The PDK used here is IHP SG13G2 with a modified .lib file: the timing, capacitance and power values were changed, while the .lef, .gds and wire RC files are unchanged. All results below are for the modified .lib, and differ from what the original PDK gives.

$ cat src/rtl/scan_drv_pkg.sv
// ---------------------------------------------------------------------------
// scan_drv_pkg
//
// Shared definitions for the scan pattern driver:
//   - scan_state_t : controller states (IDLE, SHIFT, CAPTURE, FLUSH, DONE)
//   - MISR_POLY    : feedback polynomial folded in when the MSB shifts out
//   - MISR_SEED    : signature value loaded at reset and at session start
// ---------------------------------------------------------------------------
package scan_drv_pkg;

    typedef enum logic [2:0] {
        IDLE,
        SHIFT,
        CAPTURE,
        FLUSH,
        DONE
    } scan_state_t;

    localparam logic [15:0] MISR_POLY = 16'h1021;
    localparam logic [15:0] MISR_SEED = 16'hFFFF;

endpackage

$ cat src/rtl/scan_pattern_driver_misr.sv
// ---------------------------------------------------------------------------
// scan_misr
//
// Serial-input signature register. Each enabled cycle shifts the signature
// left by one, folds in MISR_POLY when the outgoing MSB is set, and XORs the
// serial response bit into bit 0. A seed request takes priority over an
// update so that a new session always starts from a clean signature.
//
// Ports:
//   CK   in   clock, rising edge
//   RN   in   asynchronous active-low reset (signature returns to the seed)
//   seed in   load MISR_SEED on the next edge
//   en   in   fold din into the signature on the next edge
//   din  in   serial response bit
//   sig  out  current signature
// ---------------------------------------------------------------------------
module scan_misr
    import scan_drv_pkg::*;
#(
    parameter int MISR_W = 16
) (
    input  logic              CK,
    input  logic              RN,
    input  logic              seed,
    input  logic              en,
    input  logic              din,
    output logic [MISR_W-1:0] sig
);

    localparam logic [MISR_W-1:0] POLY = MISR_W'(MISR_POLY);
    localparam logic [MISR_W-1:0] SEED = MISR_W'(MISR_SEED);

    logic [MISR_W-1:0] sig_next;

    // One LFSR step with the serial bit injected at the low end.
    always_comb begin
        sig_next = {sig[MISR_W-2:0], 1'b0};
        if (sig[MISR_W-1]) begin
            sig_next = sig_next ^ POLY;
        end
        sig_next[0] = sig_next[0] ^ din;
    end

    // Signature register: seed wins over a regular update.
    always_ff @(posedge CK or negedge RN) begin
        if (!RN) begin
            sig <= SEED;
        end else if (seed) begin
            sig <= SEED;
        end else if (en) begin
            sig <= sig_next;
        end
    end

endmodule

$ cat src/rtl/scan_pattern_driver.sv
// ---------------------------------------------------------------------------
// scan_pattern_driver
//
// Tester-side scan chain master. Serialises stimulus words (LSB first) onto
// test_si with test_se high, issues one capture cycle per pattern, unloads
// the previous response while the next pattern shifts in, and flushes the
// final response with zeros. Every unloaded response bit is folded into a
// MISR signature.
//
// Optional build macro: SCAN_RSP_STREAM_EN
//   Adds a response word stream (rsp_valid/rsp_data/rsp_ready). Unloaded bits
//   are packed LSB first; the last word of each pattern is zero padded. A
//   held, unaccepted response word stalls the chain before it is overwritten.
//
// Ports:
//   CK            in   clock, rising edge
//   RN            in   asynchronous active-low reset
//   start         in   begin a session (ignored while busy)
//   num_patterns  in   pattern count, sampled on the accepted start
//   pat_valid     in   stimulus word available
//   pat_data      in   stimulus word, bit 0 shifted first
//   pat_ready     out  stimulus word consumed this cycle
//   test_se       out  scan enable to the chain
//   test_si       out  serial data into the first scan cell
//   test_so       in   serial data from the last scan cell
//   scan_ce       out  chain clock enable
//   busy          out  session in progress
//   done          out  one-cycle pulse at session end
//   signature     out  MISR value, stable while not busy
//   rsp_valid     out  (SCAN_RSP_STREAM_EN) response word available
//   rsp_data      out  (SCAN_RSP_STREAM_EN) response word
//   rsp_ready     in   (SCAN_RSP_STREAM_EN) response word accepted
// ---------------------------------------------------------------------------
module scan_pattern_driver
    import scan_drv_pkg::*;
#(
    parameter int CHAIN_LEN = 1426,
    parameter int CNT_W     = 11,
    parameter int WORD_W    = 8,
    parameter int MISR_W    = 16
) (
    input  logic              CK,
    input  logic              RN,
    input  logic              start,
    input  logic [15:0]       num_patterns,
    input  logic              pat_valid,
    input  logic [WORD_W-1:0] pat_data,
    output logic              pat_ready,
    output logic              test_se,
    output logic              test_si,
    input  logic              test_so,
    output logic              scan_ce,
    output logic              busy,
    output logic              done,
    output logic [MISR_W-1:0] signature
`ifdef SCAN_RSP_STREAM_EN
    ,
    output logic              rsp_valid,
    output logic [WORD_W-1:0] rsp_data,
    input  logic              rsp_ready
`endif
);

    localparam int WB_W = (WORD_W > 1) ? $clog2(WORD_W) : 1;
    localparam logic [CNT_W-1:0] LAST_BIT = CNT_W'(CHAIN_LEN - 1);
    localparam logic [WB_W-1:0]  LAST_WB  = WB_W'(WORD_W - 1);

    scan_state_t state, state_d;

    logic [WORD_W-1:0] word_q;
    logic [WB_W-1:0]   wbit_q;
    logic              word_full_q;
    logic [CNT_W-1:0]  bit_cnt_q;
    logic [15:0]       pat_cnt_q;
    logic [15:0]       num_q;
    logic              si_q;
    logic              empty_run_q;

    logic              collect;
    logic              rsp_ok;
    logic              advance;
    logic              load;
    logic              last_bit;
    logic              cur_bit;
    logic [WB_W-1:0]   cur_idx;
    logic              misr_seed;
    logic              misr_en;

    // A chain advance carries a response bit everywhere except while the
    // first pattern shifts in, because the chain then holds no capture yet.
    assign collect  = ((state == SHIFT) && (pat_cnt_q != 16'd0)) || (state == FLUSH);
    assign last_bit = (bit_cnt_q == LAST_BIT);
    assign cur_idx  = word_full_q ? wbit_q : '0;
    assign cur_bit  = word_full_q ? word_q[wbit_q] : pat_data[0];
    assign misr_en  = advance && collect;

    // Next state and outputs. A word arriving while the register is empty is
    // shifted immediately (its bit 0 goes out in the loading cycle); with no
    // word available the chain simply holds and test_si keeps its last value.
    always_comb begin
        state_d   = state;
        test_se   = 1'b0;
        test_si   = si_q;
        scan_ce   = 1'b0;
        pat_ready = 1'b0;
        busy      = 1'b0;
        done      = 1'b0;
        load      = 1'b0;
        advance   = 1'b0;
        misr_seed = 1'b0;
        case (state)
            IDLE: begin
                if (start) begin
                    misr_seed = 1'b1;
                    state_d   = (num_patterns == 16'd0) ? DONE : SHIFT;
                end
            end
            SHIFT: begin
                busy    = 1'b1;
                test_se = 1'b1;
                if (rsp_ok) begin
                    if (word_full_q) begin
                        advance = 1'b1;
                    end else if (pat_valid) begin
                        advance   = 1'b1;
                        load      = 1'b1;
                        pat_ready = 1'b1;
                    end
                end
                if (advance) begin
                    scan_ce = 1'b1;
                    test_si = cur_bit;
                    if (last_bit) begin
                        state_d = CAPTURE;
                    end
                end
            end
            CAPTURE: begin
                busy    = 1'b1;
                scan_ce = 1'b1;
                state_d = ((pat_cnt_q + 16'd1) == num_q) ? FLUSH : SHIFT;
            end
            FLUSH: begin
                busy    = 1'b1;
                test_se = 1'b1;
                test_si = 1'b0;
                if (rsp_ok) begin
                    advance = 1'b1;
                    scan_ce = 1'b1;
                    if (last_bit) begin
                        state_d = DONE;
                    end
                end
            end
            DONE: begin
                // An empty session still shows one busy cycle before done.
                if (empty_run_q) begin
                    busy = 1'b1;
                end else begin
                    done    = 1'b1;
                    state_d = IDLE;
                end
            end
            default: begin
                state_d = IDLE;
            end
        endcase
    end

    // State register.
    always_ff @(posedge CK or negedge RN) begin
        if (!RN) begin
            state <= IDLE;
        end else begin
            state <= state_d;
        end
    end

    // Serialiser, chain bit counter and pattern counter. The word register is
    // marked empty after its top bit or after the chain's last bit, so any
    // unused upper bits of a pattern's final word are dropped.
    always_ff @(posedge CK or negedge RN) begin
        if (!RN) begin
            word_q      <= '0;
            wbit_q      <= '0;
            word_full_q <= 1'b0;
            bit_cnt_q   <= '0;
            pat_cnt_q   <= '0;
            num_q       <= '0;
            si_q        <= 1'b0;
            empty_run_q <= 1'b0;
        end else begin
            if ((state == IDLE) && start) begin
                num_q       <= num_patterns;
                pat_cnt_q   <= '0;
                bit_cnt_q   <= '0;
                word_full_q <= 1'b0;
                empty_run_q <= (num_patterns == 16'd0);
            end
            if (state == DONE) begin
                empty_run_q <= 1'b0;
            end
            if (advance) begin
                si_q      <= test_si;
                bit_cnt_q <= last_bit ? '0 : bit_cnt_q + 1'b1;
            end
            if ((state == SHIFT) && advance) begin
                if (load) begin
                    word_q <= pat_data;
                end
                word_full_q <= !((cur_idx == LAST_WB) || last_bit);
                wbit_q      <= cur_idx + 1'b1;
            end
            if (state == CAPTURE) begin
                pat_cnt_q <= pat_cnt_q + 16'd1;
            end
        end
    end

`ifdef SCAN_RSP_STREAM_EN
    logic [WORD_W-1:0] rsp_q;
    logic [WB_W-1:0]   rbit_q;
    logic              rsp_valid_q;

    // A held word that is not being taken this cycle would be overwritten by
    // the next collected bit, so the chain waits instead.
    assign rsp_ok    = !(collect && rsp_valid_q && !rsp_ready);
    assign rsp_valid = rsp_valid_q;
    assign rsp_data  = rsp_q;

    // Response packer: bit 0 of a new word clears the register, which leaves
    // the high bits of a short final word at zero.
    always_ff @(posedge CK or negedge RN) begin
        if (!RN) begin
            rsp_q       <= '0;
            rbit_q      <= '0;
            rsp_valid_q <= 1'b0;
        end else begin
            if (rsp_valid_q && rsp_ready) begin
                rsp_valid_q <= 1'b0;
            end
            if (misr_en) begin
                if (rbit_q == '0) begin
                    rsp_q <= {{(WORD_W-1){1'b0}}, test_so};
                end else begin
                    rsp_q[rbit_q] <= test_so;
                end
                if ((rbit_q == LAST_WB) || last_bit) begin
                    rsp_valid_q <= 1'b1;
                    rbit_q      <= '0;
                end else begin
                    rbit_q <= rbit_q + 1'b1;
                end
            end
        end
    end
`else
    assign rsp_ok = 1'b1;
`endif

    scan_misr #(
        .MISR_W (MISR_W)
    ) u_misr (
        .CK   (CK),
        .RN   (RN),
        .seed (misr_seed),
        .en   (misr_en),
        .din  (test_so),
        .sig  (signature)
    );

endmodule

$ cat config.mk
export PLATFORM = ihp-sg13g2
export DESIGN_NAME = scan_pattern_driver
export DESIGN_NICKNAME = d
export VERILOG_FILES = /design/src/rtl/scan_drv_pkg.sv /design/src/rtl/scan_pattern_driver_misr.sv /design/src/rtl/scan_pattern_driver.sv
export SDC_FILE = /design/constraint.sdc
export NUM_CORES = 1
export LEC_CHECK = 0
export BUFFER_PORTS_ARGS = -buffer_cell sg13g2_buf_2
export CAP_MARGIN = 5
export CELL_PAD_IN_SITES_DETAIL_PLACEMENT = 0
export CELL_PAD_IN_SITES_GLOBAL_PLACEMENT = 1
export CORE_MARGIN = 20
export CORE_UTILIZATION = 47
export CTS_CLUSTER_DIAMETER = 150
export DETAILED_ROUTE_END_ITERATION = 6
export LIB_FILES = /design/modified/sg13g2_stdcell_typ_1p20V_25C.lib
export MAX_ROUTING_LAYER = Metal4
export PLACE_DENSITY = 0.9
export SETUP_SLACK_MARGIN = 0.4
export SLEW_MARGIN = 20
export SYNTH_ARGS = -nofsm -noshare
export SYNTH_HDL_FRONTEND = slang
export SYNTH_SLANG_ARGS = --single-unit
export TNS_END_PERCENT = 10
$ cat constraint.sdc
create_clock -name CK -period 1.9 [get_ports CK]
set_input_delay 0.19 -clock CK [delete_from_list [all_inputs] [get_ports CK]]
set_output_delay 0.19 -clock CK [all_outputs]
set_load 0.1 [all_outputs]
$ cat ihp-sg13g2_excerpts/config.mk
# Some lines of ihp-sg13g2/config.mk
# The design's config.mk overrides what is set with ?=.
export DONT_USE_CELLS += \
sg13g2_lgcp_1 \
sg13g2_sighold \
sg13g2_slgcp_1 \
sg13g2_dfrbp_2
export CORE_MARGIN ?= 17.5
export PLACE_DENSITY ?= 0.65
export MIN_ROUTING_LAYER    ?= Metal2
export MAX_ROUTING_LAYER    ?= Metal5
$ cat ihp-sg13g2_excerpts/tech.lef
# Some lines of ihp-sg13g2/lef/sg13g2_tech.lef
LAYER Metal1
  TYPE ROUTING ;
  DIRECTION HORIZONTAL ;
  PITCH 0.42 ;
  WIDTH 0.16 ;
END Metal1
LAYER Metal2
  TYPE ROUTING ;
  DIRECTION VERTICAL ;
  PITCH 0.48 ;
  WIDTH 0.20 ;
END Metal2
LAYER Metal3
  TYPE ROUTING ;
  DIRECTION HORIZONTAL ;
  PITCH 0.42 ;
  WIDTH 0.20 ;
END Metal3
LAYER Metal4
  TYPE ROUTING ;
  DIRECTION VERTICAL ;
  PITCH 0.48 ;
  WIDTH 0.20 ;
END Metal4
LAYER Metal5
  TYPE ROUTING ;
  DIRECTION HORIZONTAL ;
  PITCH 0.42 ;
  WIDTH 0.20 ;
END Metal5
# Some lines of ihp-sg13g2/lef/sg13g2_stdcell.lef
SITE CoreSite
  CLASS CORE ;
  SIZE 0.48 BY 3.78 ;
END CoreSite
$ cat ihp-sg13g2_excerpts/setRC.tcl
# Some lines of ihp-sg13g2/setRC.tcl
# kohm/um and pF/um, for estimates until the routed wires are extracted.
set_layer_rc -layer Metal2 -resistance 2.53519E-03 -capacitance 1.69121E-04
set_layer_rc -layer Metal3 -resistance 1.54329E-03 -capacitance 1.82832E-04
set_layer_rc -layer Metal4 -resistance 6.31424E-04 -capacitance 1.66454E-04
set_layer_rc -layer Metal5 -resistance 6.84051E-04 -capacitance 8.57431E-05
set_wire_rc -signal -resistance 2.07259E-03 -capacitance 1.73072E-04
set_wire_rc -clock -resistance 2.48603E-03 -capacitance 1.44812E-04
$ cat ihp-sg13g2_excerpts/modified/cells.lib
/* Modified .lib (not the original IHP SG13G2 values) */
/* Excerpt of the modified library that the flow read. Cells: for some kinds of gate, the type with
   the most total area after synthesis (run 1). Some cells of the worst setup path after layout (run
   1) are included. Some of that path's arcs have their delay table, with only the index points near
   the path's slews and loads. Where several tables fit an arc's edges, the slowest sets its delay;
   tables that set no delay on this path are left out. Further tables are examples, with their first
   few index points only. Other cells, attributes and tables are omitted. */
/* /design/modified/sg13g2_stdcell_typ_1p20V_25C.lib (modified) */
library (sg13g2_stdcell_typ_1p20V_25C) {
  delay_model : table_lookup;
  capacitive_load_unit (1,pf);
  leakage_power_unit : "1pW";
  time_unit : "1ns";
  voltage_unit : "1V";
  nom_voltage : 1.2;
  power_lut_template (POWER_7x7ds1) {
    variable_1 : input_transition_time;
    variable_2 : total_output_net_capacitance;
  }
  lu_table_template (TIMING_DELAY_7x7ds1) {
    variable_1 : input_net_transition;
    variable_2 : total_output_net_capacitance;
  }
  power_lut_template (passive_POWER_7x1ds1) {
    variable_1 : input_transition_time;
  }
  cell (sg13g2_a21oi_1) {
    area : 9.072;
    cell_leakage_power : 194.611;
    pin (Y) {
      direction : "output";
      function : "!((A1*A2)+B1)";
      max_capacitance : 0.3;
    }
    pin (A1) {
      direction : "input";
      capacitance : 0.0020796;
    }
    pin (A2) {
      direction : "input";
      capacitance : 0.00210415;
    }
    pin (B1) {
      direction : "input";
      capacitance : 0.00198602;
    }
  }
  cell (sg13g2_a21oi_2) {
    area : 14.5152;
    pin (Y) {
      direction : "output";
      function : "!((A1*A2)+B1)";
      max_capacitance : 0.6;
      timing () {
        related_pin : "A1";
        timing_sense : negative_unate;
        timing_type : combinational;
        cell_rise (TIMING_DELAY_7x7ds1) {
          index_1 ("0.0186, 0.0966, 0.174");
          index_2 ("0.001, 0.0468, 0.078");
          values ( \
            "0.0537884, 0.224935, 0.338943", \
            "0.0847954, 0.265725, 0.380312", \
            "0.101102, 0.299906, 0.415935" \
          );
        }
      }
    }
    pin (A1) {
      direction : "input";
      capacitance : 0.004011;
    }
    pin (A2) {
      direction : "input";
      capacitance : 0.00419539;
    }
    pin (B1) {
      direction : "input";
      capacitance : 0.00389168;
    }
  }
  cell (sg13g2_and4_1) {
    area : 14.5152;
    cell_leakage_power : 303.818;
    pin (X) {
      direction : "output";
      function : "(A*B*C*D)";
      max_capacitance : 0.3;
      timing () {
        related_pin : "A";
        timing_sense : positive_unate;
        timing_type : combinational;
        cell_rise (TIMING_DELAY_7x7ds1) {
          index_1 ("0.0186, 0.0966, 0.174");
          index_2 ("0.001, 0.0234, 0.039");
          values ( \
            "0.171812, 0.296941, 0.365749", \
            "0.217229, 0.343394, 0.412079", \
            "0.254322, 0.381871, 0.451014" \
          );
        }
      }
    }
    pin (A) {
      direction : "input";
      capacitance : 0.00227498;
    }
    pin (B) {
      direction : "input";
      capacitance : 0.00239596;
    }
    pin (C) {
      direction : "input";
      capacitance : 0.00239154;
    }
    pin (D) {
      direction : "input";
      capacitance : 0.00239918;
    }
  }
  cell (sg13g2_buf_1) {
    area : 7.2576;
    cell_leakage_power : 262.554;
    pin (X) {
      direction : "output";
      function : "A";
      max_capacitance : 0.3;
    }
    pin (A) {
      direction : "input";
      capacitance : 0.00162964;
    }
  }
  cell (sg13g2_buf_8) {
    area : 23.5872;
    pin (X) {
      direction : "output";
      function : "A";
      max_capacitance : 2.4;
      timing () {
        related_pin : "A";
        timing_sense : positive_unate;
        timing_type : combinational;
        cell_fall (TIMING_DELAY_7x7ds1) {
          index_1 ("0.0966, 0.174");
          index_2 ("0.001, 0.1872");
          values ( \
            "0.100198, 0.166951", \
            "0.124937, 0.193854" \
          );
        }
      }
    }
    pin (A) {
      direction : "input";
      capacitance : 0.00616736;
    }
  }
  cell (sg13g2_dfrbpq_1) {
    area : 48.9888;
    cell_leakage_power : 1021.03;
    pin (Q) {
      direction : "output";
      function : "IQ";
      max_capacitance : 0.3;
    }
    pin (CLK) {
      direction : "input";
      capacitance : 0.00193878;
      internal_power () {
        rise_power (passive_POWER_7x1ds1) {
          index_1 ("0.0186, 0.0966, 0.174");
          values ( \
            "0.0206575, 0.0199351, 0.0199845" \
          );
        }
      }
    }
    pin (D) {
      direction : "input";
      capacitance : 0.000993734;
    }
    pin (RESET_B) {
      direction : "input";
      capacitance : 0.00356066;
    }
    ff (IQ,IQN) {
      clear : "RESET_B'";
      clocked_on : "CLK";
      next_state : "D";
    }
  }
  cell (sg13g2_dfrbpq_2) {
    area : 50.8032;
    pin (Q) {
      direction : "output";
      function : "IQ";
      max_capacitance : 0.6;
      timing () {
        related_pin : "CLK";
        timing_sense : non_unate;
        timing_type : rising_edge;
        cell_rise (TIMING_DELAY_7x7ds1) {
          index_1 ("0.0186, 0.0966, 0.174");
          index_2 ("0.001, 0.0468");
          values ( \
            "0.28304, 0.404324", \
            "0.346497, 0.467767", \
            "0.389908, 0.511151" \
          );
        }
      }
    }
    pin (CLK) {
      direction : "input";
      capacitance : 0.00194534;
    }
    pin (D) {
      direction : "input";
      capacitance : 0.000996296;
    }
    pin (RESET_B) {
      direction : "input";
      capacitance : 0.0035915;
    }
    ff (IQ,IQN) {
      clear : "RESET_B'";
      clocked_on : "CLK";
      next_state : "D";
    }
  }
  cell (sg13g2_inv_1) {
    area : 5.4432;
    cell_leakage_power : 121.596;
    pin (Y) {
      direction : "output";
      function : "!(A)";
      max_capacitance : 0.3;
      timing () {
        related_pin : "A";
        timing_sense : negative_unate;
        timing_type : combinational;
        cell_rise (TIMING_DELAY_7x7ds1) {
          index_1 ("0.0186, 0.0966, 0.174");
          index_2 ("0.001, 0.0234, 0.039");
          values ( \
            "0.0304358, 0.125647, 0.189643", \
            "0.0589534, 0.188521, 0.255066", \
            "0.0731998, 0.238324, 0.312631" \
          );
        }
      }
    }
    pin (A) {
      direction : "input";
      capacitance : 0.00252336;
    }
  }
  cell (sg13g2_mux2_1) {
    area : 18.144;
    cell_leakage_power : 320.241;
    pin (X) {
      direction : "output";
      function : "(!S*A0)+(S*A1)";
      max_capacitance : 0.3;
      timing () {
        related_pin : "A1";
        timing_sense : positive_unate;
        timing_type : combinational;
        cell_fall (TIMING_DELAY_7x7ds1) {
          index_1 ("0.0186, 0.0966");
          index_2 ("0.001, 0.0234");
          values ( \
            "0.179438, 0.317771", \
            "0.238049, 0.378208" \
          );
        }
      }
      internal_power () {
        related_pin : "S";
        rise_power (POWER_7x7ds1) {
          index_1 ("0.0186, 0.0966, 0.174");
          index_2 ("0.001, 0.0234");
          values ( \
            "0.0111644, 0.0116326", \
            "0.0110521, 0.0114965", \
            "0.0110137, 0.011371" \
          );
        }
      }
    }
    pin (A0) {
      direction : "input";
      capacitance : 0.00191858;
    }
    pin (A1) {
      direction : "input";
      capacitance : 0.00199038;
    }
    pin (S) {
      direction : "input";
      capacitance : 0.00348471;
    }
  }
  cell (sg13g2_mux4_1) {
    area : 38.1024;
    pin (X) {
      direction : "output";
      function : "(A0*(!S0*!S1))+(A1*(S0*!S1))+(A2*(!S0*S1))+(A3*(S0*S1))";
      max_capacitance : 0.3;
      timing () {
        related_pin : "S0";
        timing_sense : negative_unate;
        timing_type : combinational;
        when : "(A2 * !A3 * S1)";
        cell_fall (TIMING_DELAY_7x7ds1) {
          index_1 ("0.0186, 0.0966, 0.174");
          index_2 ("0.001, 0.0234");
          values ( \
            "0.360445, 0.510191", \
            "0.433692, 0.583177", \
            "0.480417, 0.62974" \
          );
        }
      }
    }
    pin (A0) {
      direction : "input";
      capacitance : 0.00191986;
    }
    pin (A1) {
      direction : "input";
      capacitance : 0.00190422;
    }
    pin (A2) {
      direction : "input";
      capacitance : 0.00191892;
    }
    pin (A3) {
      direction : "input";
      capacitance : 0.00196154;
    }
    pin (S0) {
      direction : "input";
      capacitance : 0.00569166;
    }
    pin (S1) {
      direction : "input";
      capacitance : 0.00346245;
    }
  }
  cell (sg13g2_nand2_1) {
    area : 7.2576;
    cell_leakage_power : 113.744;
    pin (Y) {
      direction : "output";
      function : "!(A*B)";
      max_capacitance : 0.3;
      timing () {
        related_pin : "A";
        timing_sense : negative_unate;
        timing_type : combinational;
        cell_rise (TIMING_DELAY_7x7ds1) {
          index_1 ("0.0186, 0.0966");
          index_2 ("0.001, 0.0234");
          values ( \
            "0.0229452, 0.0877289", \
            "0.0441427, 0.130808" \
          );
        }
      }
    }
    pin (A) {
      direction : "input";
      capacitance : 0.00230874;
    }
    pin (B) {
      direction : "input";
      capacitance : 0.0023825;
    }
  }
  cell (sg13g2_nor2_1) {
    area : 7.2576;
    cell_leakage_power : 169.164;
    pin (Y) {
      direction : "output";
      function : "!(A+B)";
      max_capacitance : 0.3;
      timing () {
        related_pin : "A";
        timing_sense : negative_unate;
        timing_type : combinational;
        cell_rise (TIMING_DELAY_7x7ds1) {
          index_1 ("0.0186, 0.0966, 0.174");
          index_2 ("0.001, 0.0234, 0.039");
          values ( \
            "0.0411089, 0.169459, 0.257442", \
            "0.0642984, 0.199959, 0.288239", \
            "0.0768986, 0.226572, 0.315977" \
          );
        }
      }
    }
    pin (A) {
      direction : "input";
      capacitance : 0.00246295;
    }
    pin (B) {
      direction : "input";
      capacitance : 0.00236444;
    }
  }
  cell (sg13g2_o21ai_1) {
    area : 9.072;
    cell_leakage_power : 196.292;
    pin (Y) {
      direction : "output";
      function : "!((A1+A2)*B1)";
      max_capacitance : 0.3;
      timing () {
        related_pin : "A1";
        timing_sense : negative_unate;
        timing_type : combinational;
        cell_fall (TIMING_DELAY_7x7ds1) {
          index_1 ("0.0186, 0.0966");
          index_2 ("0.001, 0.0234");
          values ( \
            "0.0801729, 0.244594", \
            "0.126657, 0.30544" \
          );
        }
      }
      internal_power () {
        related_pin : "B1";
        rise_power (POWER_7x7ds1) {
          index_1 ("0.0186, 0.0966, 0.174");
          index_2 ("0.001, 0.0234");
          values ( \
            "0.00188149, 0.00245205", \
            "0.0017111, 0.00218983", \
            "0.00187584, 0.00202912" \
          );
        }
      }
    }
    pin (A1) {
      direction : "input";
      capacitance : 0.00330412;
    }
    pin (A2) {
      direction : "input";
      capacitance : 0.00327379;
    }
    pin (B1) {
      direction : "input";
      capacitance : 0.00314544;
    }
  }
  cell (sg13g2_or4_1) {
    area : 14.5152;
    cell_leakage_power : 287.933;
    pin (X) {
      direction : "output";
      function : "(A+B+C+D)";
      max_capacitance : 0.3;
      timing () {
        related_pin : "A";
        timing_sense : positive_unate;
        timing_type : combinational;
        cell_rise (TIMING_DELAY_7x7ds1) {
          index_1 ("0.0186, 0.0966");
          index_2 ("0.001, 0.0234, 0.039");
          values ( \
            "0.113484, 0.230481, 0.304712", \
            "0.185858, 0.302598, 0.376854" \
          );
        }
      }
    }
    pin (A) {
      direction : "input";
      capacitance : 0.0016821;
    }
    pin (B) {
      direction : "input";
      capacitance : 0.00162315;
    }
    pin (C) {
      direction : "input";
      capacitance : 0.00160185;
    }
    pin (D) {
      direction : "input";
      capacitance : 0.00154849;
    }
  }
  cell (sg13g2_xnor2_1) {
    area : 14.5152;
    cell_leakage_power : 334.999;
    pin (Y) {
      direction : "output";
      function : "!(A^B)";
      max_capacitance : 0.3;
      timing () {
        related_pin : "A";
        timing_sense : non_unate;
        timing_type : combinational;
        cell_rise (TIMING_DELAY_7x7ds1) {
          index_1 ("0.0186, 0.0966, 0.174");
          index_2 ("0.001, 0.0234");
          values ( \
            "0.0609236, 0.208785", \
            "0.0917703, 0.244813", \
            "0.110933, 0.275931" \
          );
        }
      }
    }
    pin (A) {
      direction : "input";
      capacitance : 0.00410391;
    }
    pin (B) {
      direction : "input";
      capacitance : 0.00371447;
    }
  }
}
Results with the modified .lib:
; Yosys cells after proc, flatten, opt, wreduce, memory -nomap -nowiden
; Index checks and enable logic that the tools add are counted.
[classes]
muxes = 41
addsub = 3
magnitude_cmp = 1
eq_ne = 12
n_reduce_logical = 20
bitwise = 2
[ops]
columns = cell, n
row1 = $mux 16, 4
row2 = $mux 11, 3
row3 = $mux 3, 7
row4 = $mux 1, 19
row5 = $add 16x1->16 const B, 1
row6 = $eq 16x16->1, 1
row7 = $logic_not 16->1, 1
row8 = $reduce_bool 16->1, 1
row9 = $pmux 3 s5, 1
row10 = $mux 13, 1
row11 = $add 11x1->11 const B, 1
row12 = $eq 11x11->1 const B, 1
row13 = $reduce_bool 2->1, 5
row14 = $ne 2x2->1 const B, 4
row15 = $pmux 1 s2, 4
row16 = $eq 3x2->1 const B, 2
row17 = $eq 3x3->1 const B, 2
row18 = $reduce_and 5->1, 1
row19 = $logic_and 1x1->1, 4
row20 = $lt 3x4->1 const B, 1
row21 = $reduce_or 2->1, 2
row22 = $add 3x1->3 const B, 1
row23 = $bmux 1 s3, 1
row24 = $eq 3x1->1 const B, 1
row25 = 9 further kinds, 10
[word_totals]
word_cells = 89
register_bits = 76

; Depth between registers and ports, before layout
; Gate-level depths: netlist (run 1).
[depth]
word_depth = 7
mapped_depth = 10
mapped_depth_nobuf = 8

; Modules after synthesis
; Synthesis (run 1) repeated with hierarchy kept, for this count alone.
[hier_totals]
cells_unflattened = 509
hier_area_um2 = 8273.3
[by_module_without_submodules]
columns = mod, area_per_inst_um2, n_inst, cells_per_inst, seq_area_each_um2
row1 = scan_pattern_driver, 6914.3, 1, 424, 2939.3
row2 = scan_misr, 1359.0, 1, 85, 783.8

; Worst setup path after synthesis (run 1)
; OpenSTA, ideal clock, no wires.
[synth_path]
kind = register -> output
from = register state[2]
to = output port test_si
slack_ns = -0.676
arrival_time_ns = 2.386
required_ns = 1.710
stages_incl_launch_ff = 7
cell_sequence = dfrbpq_1 > buf_2 > inv_4 > nand2_1 > inv_2 > nand2_1 > o21ai_1
[synth_via]
elab_chain_cells = 2
word_cells_on_any_way = 3
classes_between = eq/ne: 2 / mux: 1
[synth_lines]
columns = element, line_no
row1 = "start, declared", scan_pattern_driver.sv:68  ; scan_state_t state, state_d;
row2 = "start signal, assigned", scan_pattern_driver.sv:175  ; state <= state_d;
row3 = $eq 3x2->1 or $eq 3x1->1 (tied branches), scan_pattern_driver.sv:111  ; case (state)
row4 = $pmux 1 s2 *, scan_pattern_driver.sv:111
row5 = "end, declared", scan_pattern_driver.sv:50  ; output logic test_si,
; Mark *: on every way between the ends. The rest lies on a longest branch, timed or not.

; Final worst setup path (run 1)
[layout_path]
from = register wbit_q[0]
to = output port test_si
[layout_via]
elab_chain_cells = 5
[layout_lines]
columns = element, line_no
row1 = "start, declared", scan_pattern_driver.sv:71  ; logic [WB_W-1:0] wbit_q;
row2 = "start signal, assigned", scan_pattern_driver.sv:212  ; wbit_q <= cur_idx + 1'b1;
row3 = $bmux 1 s3, scan_pattern_driver.sv:94  ; assign cur_bit = word_full_q ? word_q[wbit_q] : pat_data[0];
row4 = $mux 1 (not written as such), scan_pattern_driver.sv:94
row5 = $mux 1, scan_pattern_driver.sv:94
row6 = $mux 1, scan_pattern_driver.sv:130  ; if (advance) begin
row7 = $pmux 1 s2, scan_pattern_driver.sv:111
; No other way between the ends. The select of a mux whose other input is x is not followed.

; The excerpt's cells in the synthesized netlist (run 1)
[synth_cell_usage]
columns = lib_cell, n, area_um2
row1 = dfrbpq_1, 76, 3723.1
row2 = mux2_1, 31, 562.5
row3 = o21ai_1, 61, 553.4
row4 = nand2_1, 69, 500.8
row5 = nor2_1, 34, 246.8
row6 = buf_1, 32, 232.2
row7 = xnor2_1, 15, 217.7
row8 = a21oi_1, 22, 199.6
row9 = inv_1, 32, 174.2
row10 = buf_8, 6, 141.5
row11 = mux4_1, 2, 76.2
row12 = and4_1, 4, 58.1
row13 = or4_1, 4, 58.1
row14 = other types (20), 105, 1135.5
row15 = all cells, 493, 7879.7

; Cell delays on the worst setup path of the routed design (run 1)
; Loads are pin plus wire capacitance. Wire resistance can move a delay away from a plain table lookup.
[layout_launch]
kind = register -> output
launch_clock_arrival_ns = 0.2926
[layout_path_arcs]
columns = lib_cell, pins, edges, wire_delay_in_ns, input_slew_ns, load_pF, arc_delay_ns, out_arrival_ns
row1 = dfrbpq_2, CLK->Q, rise->rise, 0.0000, 0.0302, 0.0221, 0.3484, 0.6410
row2 = mux4_1, S0->X, rise->fall, 0.0001, 0.0960, 0.0050, 0.4598, 1.1010
row3 = mux2_1, A1->X, fall->fall, 0.0000, 0.0825, 0.0067, 0.2630, 1.3640
row4 = a21oi_2, A1->Y, fall->rise, 0.0001, 0.0836, 0.0060, 0.0992, 1.4633
row5 = o21ai_1, A1->Y, rise->fall, 0.0000, 0.0702, 0.0070, 0.1579, 1.6212
row6 = buf_8, A->X, fall->fall, 0.0001, 0.1087, 0.1025, 0.1397, 1.7609
[layout_path_end]
arrival_time_ns = 1.7623
required_ns = 1.7100
slack_ns = -0.0523

Results with the modified .lib:
==> flow_metrics.tcl, run 1 <==
set metrics [dict create \
    final_cells 602 \
    synth_cell_types 33 \
    ir_drop_mv 6.92 \
    startpoint "wbit_q[0]" \
    core_um2 16100 \
    synth_comb_area_leader "simple AND/OR/NAND/NOR gates" \
    metal3WireLength_mm 6.53 \
    io_buffers 50 \
    cts_max_level 4 \
    synth.avg_cell_area_um2 16.0 \
    p_leak_nw 801 \
    grt_overflow_total 0 \
    cts_tree "done" \
    hold_violations 0 \
    drv_cap 0 \
    area_growth_pct 18.1 \
    clockBufferDepth 2 \
    yosysSeqAreaShare_pct 47.3 \
    ant_nets 0 \
    path_class "flop to output pin" \
    hold_buffers 0 \
    finalPower_mw 9.89 \
    synth_area_leader_cell "dfrbpq_1" \
    start_util_pct 48.9 \
    synthCells 493 \
    period_needed_ns 1.95 \
    die_area_um2 28700 \
    rr_worst_depth 7 \
    outcome "complete, but fails checks" \
    syn_area_um2 7880 \
    final_area_um2 9310 \
    synth_xor_area_share_pct 4.24 \
    rr_endpoint "state[1]" \
    antenna_found_initial 0 \
    dpl.cell_count 559 \
    gp_congestion 0.659 \
    grt_pass1_wl_mm 22.9 \
    cpMaxStageDelayCell "mux4_1" \
    grt_use_metal3_pct 10.5 \
    synthMuxAreaShare_pct 8.11 \
    grt_setup_unrepaired "yes" \
    cts_buffers 17 \
    num_vias 3756 \
    setup_ws_ns -0.0523 \
    synth_warnings 1 \
    grt_use_metal4_pct 0.0482 \
    die_h_um 169 \
    finClkSkew_ns 0.00575 \
    wl_metal2_mm 7.96 \
    timing.rr.start "pat_cnt_q[0]" \
    finalMaxSlewViolations 0 \
    cp_max_fo 3 \
    fillers 861 \
    fp.dieW_um 169 \
    viasPerCell 6.24 \
    final_nets 629 \
    violations "max-fanout violations, negative setup slack" \
    drv_fanout 1 \
    place_area_um2 8350 \
    worst_pin_slew_ns 0.309 \
    dr.pass1.iters 4 \
    use_metal2_pct 18.6 \
    worst_setup_path_end_kind "output pin" \
    worst_ep_arrival_time_ns 1.76 \
    grt_pass1_vias 3609 \
    synth_compound_area_share_pct 11.3 \
    hpwlAfterDp_mm 11.1 \
    cts_sinks 76 \
    pwr_density_cell_nw_per_um2 1060 \
    synth-simple-area-share_pct 20.9 \
    holdPathStages 3 \
    routed-wl-metal4_um 502 \
    ys_ff_latch 76 \
    clkTransAtPathRegs_ns 0.03 \
    grt_usage_pct 9.76 \
    final_cell_mix "buf_2 (72), dfrbpq_1 (63), o21ai_1 (61)" \
    fmax_ghz 0.512 \
    wl_mm 15.0 \
    cts_root_buffer "buf_4" \
    yosysTopAreaCellShare_pct 47.3 \
    cp-endpoint "test_si" \
    grt-busiest-layer "Metal2" \
    final_common_cell "buf_2" \
    period_share_pct 103 \
    rows 33 \
    tapCellCount 0 \
    n_antenna_cell 0 \
    clk_latency_ns 0.30 \
    avgRoutedWirePerCell_um 24.9 \
    required_ns 1.71 \
    grt_start_max_net_pins 17 \
    cp-start-kind "flop" \
    ys_top_cells_by_area "dfrbpq_1 (47%), mux2_1 (7.1%), o21ai_1 (7.0%), nand2_1 (6.4%), nor2_1 (3.1%)" \
    syn_nets 522 \
    drc 0 \
    drive_gt1_share_pct 25.1 \
    pin_count 51 \
    r2r_setup_slack_ns 0.10 \
    worst_hold_path_type "primary input to flop" \
    path_cells "mux4_1 -> mux2_1 -> a21oi_2 -> o21ai_1 -> buf_8" \
    setup_violations 1 \
    slowest_delay_ns 0.46 \
    drt_first_iter_violations 246 \
    slew_headroom_pct 87.7 \
]
cell usage after synthesis, drive strengths merged:
library cell and number:
nand4 13, a22oi 7, mux4 2, o21ai 61, and4 4, xor2 8
a21oi 22, nor4 16, mux2 31, dfrbpq 76, buf 45, nand3b 1
or2 2, nand3 12, nor3 8, a21o 5, or4 4, and2 6
nand2b 12, nand2 69, xnor2 15, and3 3, nor2 34, inv 34
nor2b 3
registers in the layout (all words and copies together) (netlist names):
register	flops
word_q	8
u_misr.sig	16
num_q	16
state	3
bit_cnt_q	11
word_full_q	1
pat_cnt_q	16
si_q	1
empty_run_q	1
wbit_q	3
per-stage QoR:
stage / utilization (%) / setup slack (ns) / TNS, ns / hold WS, ns
floorplan: - / -0.583 / -0.998 / 0.340
global placement: 51.8 / 0.100 / 0 / 0.417
detailed placement: 51.8 / 0.0510 / 0 / 0.419
CTS: 56.4 / -0.115 / -0.115 / 0.103
global route: 57.8 / -0.171 / -0.183 / 0.0901
finish: 57.8 / -0.0523 / -0.0523 / 0.116
critical path, delay by kind of cell, from the launching register on:
kind | cells | cell delay (ns)
muxes | 2 | 0.72
DFF | 1 | 0.35
AOI/OAI and AO/OA | 2 | 0.26
buffers and inverters | 1 | 0.14
cells by family (layout without fill, tap and decap cells):
logic type | count (synthesis) | after routing
xor+xnor | 23 | 23
simple gates | 187 | 187
buf+inv | 79 | 188
flops | 76 | 76
compound gates | 95 | 95
mux | 33 | 33
routing by layer:
layer | vias up | part of all wire, %
Metal5 | - | 0
Metal4 | 0 | 3.3
Metal3 | 89 | 44
Metal2 | 1724 | 53
Metal1 | 1943 | -
power breakdown:
group | switching, mW | total (mW) | internal, mW
sequential | 0.282 | 5.89 | 5.61
combinational | 1.35 | 2.66 | 1.31
clock | 0.348 | 1.35 | 0.997
layout make-up:
cell class              instances  area [um^2]  area share, %
flip-flops and latches         76         3750           40.2
multi-input cells             338         3650           39.2
repair buffers                133         1290           13.8
clock buffers                  21          428           4.60
inverters                      34          196           2.10
worst min path at each step:
stage,from,to,slack [ns]
2_1_floorplan,num_patterns[0],num_q[0],0.34
3_3_place_gp,num_patterns[9],num_q[9],0.42
3_5_place_dp,num_patterns[9],num_q[9],0.42
4_1_cts,num_patterns[9],num_q[9],0.10
5_1_grt,num_patterns[9],num_q[9],0.09
6_report,num_patterns[9],num_q[9],0.12
timing repair:
item | 4_1_cts | 5_1_grt
setup endpoints to repair | 68 | 74
setup buffers | 13 | 9
pin swaps | 28 | 39
resized for setup | 49 | 33
Power figures use the tool's default switching activity.
==> run 2, diff against run 1 <==
clock period = 1.88 ns   (was 1.9 ns; I/O delays follow)
Results with the modified .lib:
==> run 2 against run 1 <==
Net effect: the flow still finishes with violations (max-fanout violations, negative setup slack); total power rose by 1.1%; first-iteration DRC count fell by 20%; non-clock buffer count rose by 6; critical path type unchanged; critical endpoint unchanged; largest power group unchanged.
==> flow_metrics.tcl, run 2 (synthesized netlist as in run 1, its figures left out) <==
set metrics [dict create \
    outcome "complete, but fails checks" \
    violations "max-fanout violations, negative setup slack" \
    period_share_pct 105 \
    gp_congestion 0.661 \
    final_area_um2 9460 \
    n_antenna_cell 0 \
    place_area_um2 8400 \
    avgRoutedWirePerCell_um 23.9 \
    ir_drop_mv 12.9 \
    num_vias 3660 \
    startpoint "wbit_q[0]" \
    intPower_mw 8.03 \
    ant_nets 0 \
    cpMaxStageDelayCell "mux4_1" \
    setup_ws_ns -0.0958 \
    start_util_pct 48.9 \
    clk_latency_ns 0.29 \
    antenna_found_initial 0 \
    grt_pass1_vias 3674 \
    final_nets 635 \
    cts_root_buffer "buf_4" \
    rows 33 \
    final_cell_mix "buf_2 (70), dfrbpq_1 (64), o21ai_1 (61), nand2_1 (61), buf_1 (56)" \
    hpwlAfterDp_mm 11.0 \
    clockBufferDepth 2 \
    dp_slack_ns 0.0401 \
    path_class "flop to output pin" \
    finalMaxSlewViolations 0 \
    tapCellCount 0 \
    worst_setup_path_end_kind "output pin" \
    finClkSkew_ns 0.00294 \
    p_leak_nw 798 \
    area_growth_pct 20.1 \
    drc 0 \
    die_area_um2 28700 \
    path_cells "mux4_1 -> mux2_1 -> a21oi_2 -> o21ai_1 -> buf_8" \
    drive_gt1_share_pct 25.7 \
    pwr_density_cell_nw_per_um2 1060 \
    fp.dieW_um 169 \
    final_cells 608 \
    core_um2 16100 \
    grt_pass1_wl_mm 23.1 \
    io_buffers 50 \
    period_needed_ns 1.98 \
    cp_max_fo 3 \
    hold_start "num_patterns[0]" \
    finalPower_mw 10.0 \
    grt_usage_pct 9.79 \
    swShare_pct 19.8 \
    metal3WireLength_mm 6.18 \
    fmax_ghz 0.506 \
    p_comb_share_pct 27.1 \
    pin_count 51 \
    grt_start_max_net_pins 17 \
    clkTransAtPathRegs_ns 0.03 \
    worst_hold_slack_ns 0.113 \
    wl_mm 14.6 \
    p_clk_share_pct 13.4 \
    drv_fanout 1 \
    die_h_um 169 \
    grt_setup_unrepaired "yes" \
    dpl.cell_count 566 \
    drv_cap 0 \
    p_switching_mw 1.98 \
    slew_headroom_pct 86.2 \
    multi_input_area_um2 3660 \
    slowest_delay_ns 0.48 \
    seqCellArea_um2 3740 \
    routed-wl-metal4_um 456 \
    grt_overflow_total 0 \
    cp-start-kind "flop" \
    worst_hold_path_type "primary input to flop" \
    power.share.sequential_pct 59.5 \
    hold_violations 0 \
    setup_violations 1 \
    viasPerCell 6.02 \
    reg.largest.list "num_q (16), pat_cnt_q (16), u_misr.sig (16)" \
    cts_max_level 4 \
    fillers 867 \
    cts_buffers 17 \
    final.setup.tns_ns -0.0958 \
    wl_metal2_mm 7.93 \
    final_util_pct 58.7 \
    cts_sinks 76 \
    required_ns 1.69 \
    worst_ep_arrival_time_ns 1.79 \
    timing.rr.start "pat_cnt_q[10]" \
    dr.pass1.iters 5 \
    drt_first_iter_violations 198 \
    final_common_cell "buf_2" \
    cts_tree "done" \
    worst_pin_slew_ns 0.347 \
]
==> run 2: cell type report <==
cell class | count | share of cell area (%)
clock buffer | 21 | 4.53
multi-input combinational | 338 | 38.7
inverter | 34 | 2.09
sequential | 76 | 39.6
timing repair buffer | 139 | 15.1
==> run 2: power groups by stage <==
stage | clock network [mW] | registers (mW) | logic, mW
final | 1.34 | 5.95 | 2.71
after global routing | 1.44 | 6.01 | 2.90
after CTS | 1.37 | 5.95 | 2.67
after detailed placement | 0 | 5.96 | 2.44
after global placement | 0 | 5.94 | 2.40
after floorplan | 0 | 5.80 | 2.13
==> run 2: final timing paths <==
kind / cells past startpoint / end / slack [ns]
worst max-delay path: 5 / test_si / -0.1
worst min-delay path: 3 / num_q[0] / 0.11
worst max register to register: 6 / state[1] / 0.05
worst min register to register: 2 / u_misr.sig[9] / 0.48
max in group asynchronous: 4 / word_q[0] / 1.07
min in group asynchronous: 1 / state[2] / 0.22
==> run 2: worst max-delay path, delay by kind of cell, from the launching register on <==
family | cells | cell delay (ns)
AOI/OAI and AO/OA | 2 | 0.26
buffers and inverters | 1 | 0.14
muxes | 2 | 0.75
DFF | 1 | 0.34
==> run 2: routing by layer <==
metal | global-route usage, % | up-vias | share of wire [%]
Metal4 | 0.0803 | 0 | 3.1
Metal1 | - | 1958 | -
Metal3 | 10.5 | 77 | 42
Metal5 | - | - | 0
Metal2 | 18.5 | 1625 | 54
==> run 2: repair_timing <==
item / CTS / global route
setup buffers: 19 / 2
hold buffers: 0 / 0
resized for setup: 62 / 35
setup endpoints to repair: 75 / 63
pin swaps: 31 / 36
==> run 3, diff against run 2 <==
TNS_END_PERCENT = 1   (was 10)
Results with the modified .lib:
==> run 3 against run 2 <==
Net effect: the flow still finishes with violations (max-fanout violations, negative setup slack); worst setup slack gained 0.030 ns; die area did not move; routed wire length down 1.1%; register-to-register slack worse by 0.04 ns; clock power is essentially flat; critical path depth unchanged; total power is 1.5% lower; maximum frequency up 1.6%; clock skew increased by 0.0020 ns; via count rose by 0.19%.
==> flow_metrics.tcl, run 3 (synthesized netlist as in run 1, its figures left out) <==
set metrics [dict create \
    outcome "complete, but fails checks" \
    violations "max-fanout violations, negative setup slack" \
    cts_buffers 17 \
    final_cell_mix "dfrbpq_1 (69), nand2_1 (66), buf_2 (62)" \
    pin_count 51 \
    clockBufferDepth 2 \
    drv_fanout 1 \
    final_area_um2 9060 \
    fillers 863 \
    drc 0 \
    worst_hold_path_type "primary input to flop" \
    ir_drop_mv 22.8 \
    drt_first_iter_violations 264 \
    finClkSkew_ns 0.00492 \
    grt_pass1_wl_mm 22.8 \
    antenna_found_initial 0 \
    die_h_um 169 \
    clk_latency_ns 0.30 \
    pwr_density_cell_nw_per_um2 1090 \
    fp.dieW_um 169 \
    cpMaxStageDelayCell "mux4_1" \
    clkTransAtPathRegs_ns 0.03 \
    tapCellCount 0 \
    worst_ep_arrival_time_ns 1.76 \
    setup_ws_ns -0.0654 \
    core_um2 16100 \
    setup_violations 2 \
    period_share_pct 103 \
    cts_tree "done" \
    reg.largest.list "num_q (16), pat_cnt_q (16), u_misr.sig (16)" \
    area_growth_pct 15.0 \
    worst_hold_slack_ns 0.117 \
    p_leak_nw 818 \
    slowest_delay_ns 0.45 \
    n_antenna_cell 0 \
    crit_family "multiplexers" \
    worst_setup_path_end_kind "output pin" \
    io_buffers 50 \
    grt_setup_unrepaired "yes" \
    dr.pass1.iters 4 \
    hpwlAfterDp_mm 11.0 \
    rows 33 \
    wl_mm 14.4 \
    worst_pin_slew_ns 0.450 \
    period_needed_ns 1.95 \
    cts_sinks 76 \
    finalMaxSlewViolations 0 \
    ant_nets 0 \
    finalPower_mw 9.86 \
    path_buf_inv 1 \
    viasPerCell 6.25 \
    final_common_cell "dfrbpq_1" \
    gp_congestion 0.653 \
    die_area_um2 28700 \
    cts_setup_buffers 0 \
    fmax_ghz 0.514 \
    num_vias 3667 \
    path_class "flop to output pin" \
    slew_headroom_pct 82.1 \
    drv_cap 0 \
    start_util_pct 48.9 \
    final_nets 614 \
    grt_start_max_net_pins 17 \
    path_cells "mux4_1 -> mux2_1 -> a21oi_2 -> o21ai_1 -> buf_8" \
    grt_overflow_total 0 \
    avgRoutedWirePerCell_um 24.5 \
    final_util_pct 56.2 \
    required_ns 1.69 \
    grt_pass1_vias 3697 \
    drive_gt1_share_pct 20.8 \
    hold_buffers 0 \
    grt_usage_pct 9.69 \
    cp-start-kind "flop" \
    cp_max_fo 3 \
    cts_root_buffer "buf_4" \
    cts_max_level 4 \
    place_area_um2 8380 \
    hold_violations 0 \
]
## run 3: changes by cell type in the layout (fill, tap and decap cells not counted), sizes merged
cell and delta:
buf -21
## run 3: routing by layer
layer	track usage, %	vias up	wire [um]
Metal5	-	-	0
Metal4	0.417	0	541
Metal3	10.5	93	6250
Metal2	17.9	1660	7610
Metal1	-	1914	-
## run 3: power breakdown
part / internal (mW) / switching, mW
registers: 5.65 / 0.280
clock network: 1.01 / 0.356
logic: 1.22 / 1.35
## run 3: path summary, 6_finish.rpt
path | cells past startpoint | slack [ns] | start | to
worst max-delay path | 5 | -0.07 | wbit_q[0] | test_si
worst min-delay path | 3 | 0.12 | num_patterns[0] | num_q[0]
worst max register to register | 7 | 0.01 | pat_cnt_q[2] | state[1]
worst min register to register | 2 | 0.48 | u_misr.sig[7] | u_misr.sig[8]
max in group asynchronous | 4 | 1.17 | RN | pat_cnt_q[3]
min in group asynchronous | 1 | 0.19 | RN | pat_cnt_q[15]
## run 3: area by class of cell
cell class | count | area, um^2 | area share [%]
repair buffers | 118 | 1100 | 12.1
inverters | 34 | 198 | 2.18
flip-flops and latches | 76 | 3740 | 41.2
multi-input cells | 338 | 3600 | 39.8
clock buffers | 21 | 428 | 4.73
## run 3: worst min-delay path, delay by kind of cell
| kind | cells | cell delay, ns |
|---|---|---|
| compound gates | 1 | 0.06 |
| buf+inv | 1 | 0.06 |
| simple gates | 1 | 0.03 |
## run 3: through the flow
step | cells | setup slack [ns] | setup TNS, ns
after floorplan | 493 | -0.601 | -1.26
after global placement | 566 | 0.114 | 0
after CTS | 587 | -0.107 | -0.167
after global routing | 587 | -0.245 | -0.900
final | 587 | -0.0654 | -0.0817
after detailed placement | 566 | 0.0505 | 0
## run 3: timing repair
item	4_1_cts	5_1_grt
hold endpoints to repair	0	0
setup endpoints to repair	72	71
gates resized for setup	42	18
pin swaps	23	29
